==> src/rtl/bus_slave_mem_if.sv <==
// Bus bundle for bus_slave_mem: command inputs, read return, error pulse and counters.
// Uses the same signal names as the slave's documented bus ports.
interface bus_slave_mem_if;
  logic [1:0]  op;
  logic [15:0] adr;
  logic [31:0] data;
  logic [31:0] data_read;
  logic        rd_valid;
  logic        err;
  logic [15:0] rd_count;
  logic [15:0] wr_count;

  modport master (
    output op, adr, data,
    input  data_read, rd_valid, err, rd_count, wr_count
  );

  modport slave (
    input  op, adr, data,
    output data_read, rd_valid, err, rd_count, wr_count
  );
endinterface

==> src/rtl/bus_slave_mem.sv <==
// Address-decoded 32-bit memory slave with a fixed-latency, fully pipelined read path.
// Misses and reserved ops are rejected with a one-cycle err pulse.
module bus_slave_mem #(
  parameter int          ADDR_BITS  = 4,
  parameter logic [15:0] BASE_ADR   = 16'h0000,
  parameter int          RD_LATENCY = 2
) (
  input logic            clock,
  input logic            reset_n,
  bus_slave_mem_if.slave bus
);

  localparam int          DEPTH    = 1 << ADDR_BITS;
  localparam logic [16:0] LIMIT    = {1'b0, BASE_ADR} + 17'(DEPTH);
  localparam logic [1:0]  OP_READ  = 2'b01;
  localparam logic [1:0]  OP_WRITE = 2'b10;
  localparam logic [1:0]  OP_RSVD  = 2'b11;

  logic [31:0]          mem_q [DEPTH];
  logic                 hit;
  logic [ADDR_BITS-1:0] idx;
  logic                 rd_cmd;
  logic                 wr_cmd;

  logic [RD_LATENCY-1:0] vld_q, vld_d;
  logic [RD_LATENCY-1:0] hit_q, hit_d;
  logic [31:0]           dat_q [RD_LATENCY];
  logic [31:0]           dat_d [RD_LATENCY];
  logic                  err_wr_q, err_wr_d;
  logic [15:0]           rd_count_q, rd_count_d;
  logic [15:0]           wr_count_q, wr_count_d;
  logic                  rd_valid;

  // 17-bit compare so a window ending at 16'hFFFF never wraps back to zero.
  assign hit    = (bus.adr >= BASE_ADR) && ({1'b0, bus.adr} < LIMIT);
  assign idx    = ADDR_BITS'(bus.adr - BASE_ADR);
  assign rd_cmd = (bus.op == OP_READ);
  assign wr_cmd = (bus.op == OP_WRITE);

  always_comb begin
    vld_d[0] = rd_cmd;
    hit_d[0] = hit;
    // Memory is read at the sample edge, so a write sampled one edge earlier is already visible.
    dat_d[0] = (rd_cmd && hit) ? mem_q[idx] : 32'h0;
    for (int i = 1; i < RD_LATENCY; i++) begin
      vld_d[i] = vld_q[i-1];
      hit_d[i] = hit_q[i-1];
      dat_d[i] = dat_q[i-1];
    end
    err_wr_d   = (wr_cmd && !hit) || (bus.op == OP_RSVD);
    rd_count_d = rd_count_q + 16'(rd_cmd && hit);
    wr_count_d = wr_count_q + 16'(wr_cmd && hit);
  end

  // NOTE: sequential state uses <= so every register samples pre-edge values of its neighbours.
  always_ff @(posedge clock or negedge reset_n) begin
    if (!reset_n) begin
      vld_q      <= '0;
      hit_q      <= '0;
      err_wr_q   <= 1'b0;
      rd_count_q <= 16'h0;
      wr_count_q <= 16'h0;
    end else begin
      vld_q      <= vld_d;
      hit_q      <= hit_d;
      err_wr_q   <= err_wr_d;
      rd_count_q <= rd_count_d;
      wr_count_q <= wr_count_d;
    end
  end

  // NOTE: data stages and the memory array are deliberately left unreset; outputs are gated by
  // the reset valid bits, and memory contents must survive a reset.
  always_ff @(posedge clock) begin
    dat_q <= dat_d;
  end

  always_ff @(posedge clock) begin
    if (wr_cmd && hit) begin
      mem_q[idx] <= bus.data;
    end
  end

  assign rd_valid      = vld_q[RD_LATENCY-1] & hit_q[RD_LATENCY-1];
  assign bus.rd_valid  = rd_valid;
  assign bus.data_read = rd_valid ? dat_q[RD_LATENCY-1] : 32'h0;
  assign bus.err       = err_wr_q | (vld_q[RD_LATENCY-1] & ~hit_q[RD_LATENCY-1]);
  assign bus.rd_count  = rd_count_q;
  assign bus.wr_count  = wr_count_q;

endmodule

==> src/flat_wrapper.sv <==
// flat-port wrapper written by rule: the top's interface ports become plain ports
module bus_slave_mem_flat 
#(
  parameter int          ADDR_BITS  = 4,
  parameter logic [15:0] BASE_ADR   = 16'h0000,
  parameter int          RD_LATENCY = 2
)
  (clock, reset_n, bus_op, bus_adr, bus_data, bus_data_read, bus_rd_valid, bus_err, bus_rd_count, bus_wr_count);
  bus_slave_mem_if bus_i ();
  input logic clock;
  input logic reset_n;
  input wire logic [$bits(bus_i.op)-1:0] bus_op;
  input wire logic [$bits(bus_i.adr)-1:0] bus_adr;
  input wire logic [$bits(bus_i.data)-1:0] bus_data;
  output wire logic [$bits(bus_i.data_read)-1:0] bus_data_read;
  output wire logic [$bits(bus_i.rd_valid)-1:0] bus_rd_valid;
  output wire logic [$bits(bus_i.err)-1:0] bus_err;
  output wire logic [$bits(bus_i.rd_count)-1:0] bus_rd_count;
  output wire logic [$bits(bus_i.wr_count)-1:0] bus_wr_count;
  assign bus_i.op = bus_op;
  assign bus_i.adr = bus_adr;
  assign bus_i.data = bus_data;
  assign bus_data_read = bus_i.data_read;
  assign bus_rd_valid = bus_i.rd_valid;
  assign bus_err = bus_i.err;
  assign bus_rd_count = bus_i.rd_count;
  assign bus_wr_count = bus_i.wr_count;
  bus_slave_mem #(.ADDR_BITS(ADDR_BITS), .BASE_ADR(BASE_ADR), .RD_LATENCY(RD_LATENCY)) u_core (.clock(clock), .reset_n(reset_n), .bus(bus_i));
endmodule
==> config.mk <==
export PLATFORM = ihp-sg13g2
export DESIGN_NAME = bus_slave_mem_flat
export DESIGN_NICKNAME = d
export VERILOG_FILES = /design/src/rtl/bus_slave_mem_if.sv /design/src/rtl/bus_slave_mem.sv /design/src/flat_wrapper.sv
export SDC_FILE = /design/constraint.sdc
export NUM_CORES = 1
export LEC_CHECK = 0
export ABC_AREA = 1
export BUFFER_PORTS_ARGS = -buffer_cell sg13g2_buf_2
export CAP_MARGIN = 30
export CORE_ASPECT_RATIO = 0.7
export CORE_UTILIZATION = 60
export DETAILED_ROUTE_END_ITERATION = 8
export GPL_TIMING_DRIVEN = 0
export HOLD_SLACK_MARGIN = 0.05
export PLACE_DENSITY = 0.92
export SLEW_MARGIN = 20
export SYNTH_ARGS = -nofsm -noshare
export SYNTH_HDL_FRONTEND = slang
export SYNTH_SLANG_ARGS = --single-unit
==> constraint.sdc <==
create_clock -name clock -period 2 [get_ports clock]
set_input_delay 0.2 -clock clock [delete_from_list [all_inputs] [get_ports clock]]
set_output_delay 0.2 -clock clock [all_outputs]
set_load 0.02 [all_outputs]
==> impl_metrics.csv, run 1 <==
group,metric,value,unit
die,die_w,368,um
sta,hold_ws,0.157,ns
clock_network,numCtsBuffers,94,
critical_path,critPathMaxFanout,8,
cells_and_area,drive_above_1_share,6.95,%
yosys,netlist_area,46600,um2
pwr,comb_power_share,2.5,%
drt,first_pass_iters,5,
sta,report.final.slew_viol_count,0,
global_routing,grt_pass1_wl,204000,um
outcome,violations,"fanout limit, setup timing",
die,tap_cells,0,
worst_hold_path,hp-class,"input pin to flop",
critical_path,critPathArrivalTime,2.18,ns
critical_path,crit_type,"input pin to flop",
cells_and_area,layoutNonFillerInstCount,3582,
sta,hold_viol,0,
die,initial_core_util,60.8,%
drt,wl_metal3,59800,um
sta,worst_pin_slew,0.461,ns
pwr,sw_frac_of_total,15.7,%
drt,wl_metal4,22300,um
place,dp_cells,3471,
yosys,synth.top_cells.by_area,"dfrbpq_1 64%, nand2_1 10%, o21ai_1 10%, a22oi_1 7.4%, buf_1 3.6%",
die,die_area,98700,um2
clock_network,clk_root_buffer_cell,"buf_16",
yosys,ys_ff_latch,613,
die,ios,118,
global_routing,grt_pass1_vias,23900,
drt,ant_nets,0,
clock_network,cts_tree,"done",
cells_and_area,fillers,2710,
sta,fmax,487,MHz
cells_and_area,fin_util,75.7,%
pwr,power,0.0282,W
critical_path,r2r_setup_slack,0.17,ns
yosys,synth_ff_type,"dfrbpq_1",
die,num_rows,61,
cells_and_area,area_delta_synth_final,24.5,%
drt,wl_metal2,56700,um
global_routing,antenna_found_initial,1,
run,max_cap_viol_count,0,
critical_path,cp-start-kind,"input pin",
critical_path,required,2.13,ns
drt,wirelength,143000,um
sta,period_share,103,%
yosys,synth.most_common_cell,"nand2_1",
pwr,internal-power,0.0238,W
yosys,syn_area_per_cell,18.2,um2
clock_network,htree_num_levels,4,
place,dpl.hpwl,97800,um
pwr,leakagePower,1630,nW
drt,wl_per_cell,40.0,um
yosys,synth_cell_types,26,
clock_network,cts_buffer_depth,3,
critical_path,cp-end-kind,"flop",
sta,finClkSkew,0.0111,ns
yosys,synth_common_cells,"664 x nand2_1, 613 x dfrbpq_1, 517 x o21ai_1",
pwr,power_density,486,nW/um2
yosys,syn_inst,2555,
global_routing,track_usage,18.3,%
yosys,ys_warn_count,1,
sta,setup_viol,11,
global_routing,grt_overflow,0,
clock_network,clk_pin_slew,0.02,ns
drt,drt_iter0_drc,3329,
place,io_buffers,117,
die,die_height,268,um
pwr,power_switching,0.00441,W
drt,num_vias,25700,
sta,max_slew_margin,81.6,%
drt,viasPerCell,7.18,
pwr,p_seq_share,58.9,%
sta,setup_ws,-0.0537,ns
clock_network,worstSkewPairLatency,0.34,ns
die,core_region_area,76700,um2
pwr,p_clk_share,38.7,%
sta,period_needed,2.05,ns
cells_and_area,finalNetCount,3632,
yosys,yosysSeqAreaShare,64.4,%
yosys,synth_top_cell_by_area,"dfrbpq_1",
pwr,peakVddDrop,13.3,mV
sta,drv_fanout,1,
cells_and_area,diodes,0,
clock_network,cts_sinks,613,
yosys,netlist.area_leader.share,64.4,%
drt,drc,0,
outcome,status,"finished, violations left",
global_routing,grt_max_degree,17,
place,gp_congestion,0.516,
[routing by layer]
| metal | up-vias | track usage, % | part of all wire [%] |
|---|---|---|---|
| Metal1 | 10800 | - | - |
| Metal5 | - | 0.962 | 3.2 |
| Metal4 | 414 | 3.82 | 16 |
| Metal2 | 11600 | 41.5 | 40 |
| Metal3 | 2872 | 28.6 | 42 |
[final timing paths]
| check | start | end | depth (start not counted) |
|---|---|---|---|
| worst max-delay path | bus_adr[1] | u_core.dat_d[3]$_SDFF_PN0_ | 11 |
| min in group asynchronous | reset_n | u_core.bus.wr_count[6]$_DFF_PN0_ | 2 |
| worst min register to register | u_core.dat_d[22]$_SDFF_PN0_ | u_core.dat_q[22]$_DFF_P_ | 0 |
| max in group asynchronous | reset_n | u_core.bus.wr_count[14]$_DFF_PN0_ | 4 |
| worst max register to register | u_core.bus.rd_count[0]$_DFF_PN0_ | u_core.bus.rd_count[14]$_DFF_PN0_ | 11 |
| worst min-delay path | bus_op[0] | u_core.err_wr_q$_DFF_PN0_ | 3 |
[worst max-delay path: stages]
cell	delay, ns
buf_2	0.08
nor2b_1	0.10
buf_1	0.14
buf_1	0.21
buf_1	0.29
buf_1	0.24
buf_1	0.32
a22oi_1	0.14
nand2_1	0.10
a22oi_1	0.08
a21oi_1	0.27
[stage by stage]
| stage | setup WS, ns | TNS, ns | area, um2 |
|---|---|---|---|
| 6_report | -0.0537 | -0.264 | 58000 |
| 5_1_grt | -0.0595 | -0.101 | 58000 |
| 4_1_cts | 0.0731 | 0 | 57900 |
| 3_5_place_dp | -0.196 | -4.66 | 53500 |
| 3_3_place_gp | -0.0634 | -0.168 | 51900 |
| 2_1_floorplan | 0.178 | 0 | 50800 |
[power groups by stage]
| stage | clock [W] | sequential, W | combinational [W] |
|---|---|---|---|
| after floorplan | 0 | 0.0167 | 0.000298 |
| after global placement | 0 | 0.0167 | 0.000514 |
| after detailed placement | 0 | 0.0167 | 0.000591 |
| after CTS | 0.0108 | 0.0166 | 0.000610 |
| after global routing | 0.0112 | 0.0166 | 0.000717 |
| final | 0.0109 | 0.0166 | 0.000691 |
[repair_timing]
action,CTS,global route
setup buffers,0,11
hold endpoints to repair,2,0
endpoints found under the setup margin,0,17
hold buffers,2,0
resized for setup,0,9
[flip-flops by register name, summed over array words and instances (netlist names)]
register             flops
u_core.hit_q             2
u_core.bus.rd_count     16
u_core.mem_q           512
u_core.vld_q             2
u_core.dat_d            32
u_core.bus.wr_count     16
u_core.err_wr_q          1
u_core.dat_q            32
[layout by cell type, fill, tap and decap left out, types with 2 or more instances in the layout]
cell type,n
nor3_2,6
a22oi_1,320
dlygate4sd3_1,2
nand2_2,4
nor2_2,7
buf_4,4
tiehi,576
buf_1,457
a21oi_1,39
buf_16,97
nor2_1,7
nand4_1,8
buf_2,126
dfrbpq_1,613
xnor2_1,11
xor2_1,8
buf_8,2
o21ai_1,517
inv_1,55
nand2_1,664
nor2b_1,47
nand3_1,5
[final cells by class]
| class | instances | area, um2 | area share, % |
|---|---|---|---|
| Buffer | 236 | 1760 | 3.03 |
| Timing Repair Buffer | 354 | 2820 | 4.85 |
| Clock buffer | 98 | 4420 | 7.62 |
| Sequential cell | 613 | 30000 | 51.8 |
| Inverter | 56 | 307 | 0.528 |
| Tie cell | 576 | 4180 | 7.20 |
| Multi-Input combinational cell | 1649 | 14500 | 25.0 |
[kinds of logic (layout without fill, tap and decap cells)]
group	after synthesis	after routing	synth area share [%]
xor+xnor	19	19	0.592
other cells	1	576	0.0156
flops	613	613	64.4
compound gates	877	877	18.3
buf+inv	292	744	4.43
simple gates	753	753	12.2
(Power assumes the default switching activity.)
==> run 2, diff against run 1 <==
- CORE_MARGIN: not set -> 20
- RECOVER_POWER: not set -> 100
==> impl_metrics.csv, run 2 (synthesized netlist as in run 1, its figures left out) <==
group,metric,value,unit
outcome,status,"finished, violations left",
outcome,violations,"fanout limit, setup timing",
sta,drv_fanout,1,
drt,drc,0,
pwr,leakagePower,1540,nW
drt,wirelength,151000,um
cells_and_area,finalNetCount,3628,
sta,fin_setup_tns,-0.173,ns
drt,wl_per_cell,42.3,um
run,max_cap_viol_count,0,
place,post-place-ws,-0.316,ns
cells_and_area,drive_above_1_share,6.29,%
place,gp_congestion,0.495,
sta,fmax,479,MHz
clock_network,cts_tree,"done",
global_routing,track_usage,18.8,%
critical_path,crit_type,"input pin to flop",
drt,ant_nets,0,
die,die_height,273,um
cells_and_area,area_delta_synth_final,24.3,%
drt,num_vias,26400,
pwr,power_density,488,nW/um2
clock_network,cts_buffer_depth,3,
die,initial_core_util,61.8,%
cells_and_area,largest_register_ffs,512,
cells_and_area,layout_common_cells,"664 x nand2_1, 613 x dfrbpq_1, 576 x tiehi",
sta,period_share,104,%
clock_network,clk_pin_slew,0.02,ns
place,dpl.hpwl,102000,um
cells_and_area,final_design_area_no_fill,58000,um2
global_routing,grt_pass1_vias,24800,
sta,setup_viol,4,
clock_network,cts_sinks,613,
die,num_rows,60,
critical_path,cp-end-kind,"flop",
sta,max_slew_margin,80.8,%
place,io_buffers,117,
die,die_area,102000,um2
sta,setup_ws,-0.0859,ns
critical_path,required,2.12,ns
global_routing,grt_max_degree,17,
cells_and_area,diodes,0,
critical_path,critPathMaxFanout,8,
sta,hold_viol,0,
critical_path,cp-start-kind,"input pin",
critical_path,critPathArrivalTime,2.20,ns
clock_network,numCtsBuffers,94,
clock_network,worstSkewPairLatency,0.33,ns
cells_and_area,regMostFlops,"u_core.mem_q",
drt,drt_iter0_drc,3597,
clock_network,htree_num_levels,4,
die,die_w,373,um
sta,period_needed,2.09,ns
cells_and_area,final_common_cell,"nand2_1",
die,tap_cells,0,
die,ios,118,
cells_and_area,fin_util,76.8,%
global_routing,antenna_found_initial,1,
pwr,peakVddDrop,24.1,mV
clock_network,clk_root_buffer_cell,"buf_16",
sta,report.final.slew_viol_count,0,
sta,finClkSkew,0.0105,ns
place,dp_cells,3469,
global_routing,grt_overflow,0,
die,core_region_area,75400,um2
global_routing,grt_pass1_wl,213000,um
sta,worst_pin_slew,0.482,ns
cells_and_area,layoutNonFillerInstCount,3578,
drt,first_pass_iters,6,
place,placed_area,53500,um2
drt,viasPerCell,7.37,
worst_hold_path,hp-class,"input pin to flop",
## run 2: cell types whose count changed in the layout (fill, tap and decap cells not counted)
cell	before	now
buf_1	457	477
buf_4	4	3
buf_2	126	103
## run 2: final timing paths
check	start	to	slack [ns]	depth (start not counted)
setup / recovery	bus_adr[0]	u_core.dat_d[3]$_SDFF_PN0_	-0.09	11
hold / removal	bus_op[0]	u_core.err_wr_q$_DFF_PN0_	0.11	3
setup reg to reg	u_core.bus.rd_count[0]$_DFF_PN0_	u_core.bus.rd_count[14]$_DFF_PN0_	0.08	11
hold reg to reg	u_core.dat_d[22]$_SDFF_PN0_	u_core.dat_q[22]$_DFF_P_	0.19	0
max in group asynchronous	reset_n	u_core.bus.rd_count[5]$_DFF_PN0_	1.11	4
min in group asynchronous	reset_n	u_core.bus.wr_count[1]$_DFF_PN0_	0.32	2
## run 2: through the flow
stage	hold slack (ns)	power, W
after CTS	0.0577	0.0280
final	0.113	0.0283
after global placement	0.184	0.0172
after detailed placement	0.184	0.0173
after global routing	0.0735	0.0285
after floorplan	0.184	0.0170
## run 2: repair_timing
item,in CTS,in global routing
hold buffers,2,0
endpoints found under the hold margin,2,0
pin swaps,0,7
endpoints found under the setup margin,1,29
setup buffers,0,7
gates resized for setup,1,17
## run 2: layout make-up
cell class | instances | area (um2)
Clock buffer | 98 | 4420
Fill cell | 2659 | 17500
Buffer | 236 | 1750
Timing Repair Buffer | 350 | 2750
Inverter | 56 | 307
Multi-Input combinational cell | 1649 | 14500
Tie cell | 576 | 4180
Sequential cell | 613 | 30000
## run 2: power breakdown
part           switching (W)  internal (W)
combinational       0.000606      0.000101
clock                0.00386       0.00708
sequential        0.00000150        0.0166
## run 2: layer usage
layer	global-route usage [%]	wire, um
Metal4	5.78	26400
Metal3	28.4	60800
Metal5	1.49	5760
Metal2	41.4	58200
## run 2: worst max-delay path: stages
cell	delay, ns
buf_2	0.07
nand2_1	0.05
inv_1	0.13
buf_1	0.19
buf_1	0.31
buf_1	0.22
buf_1	0.33
a22oi_1	0.20
nand2_1	0.10
a22oi_1	0.08
a21oi_1	0.30
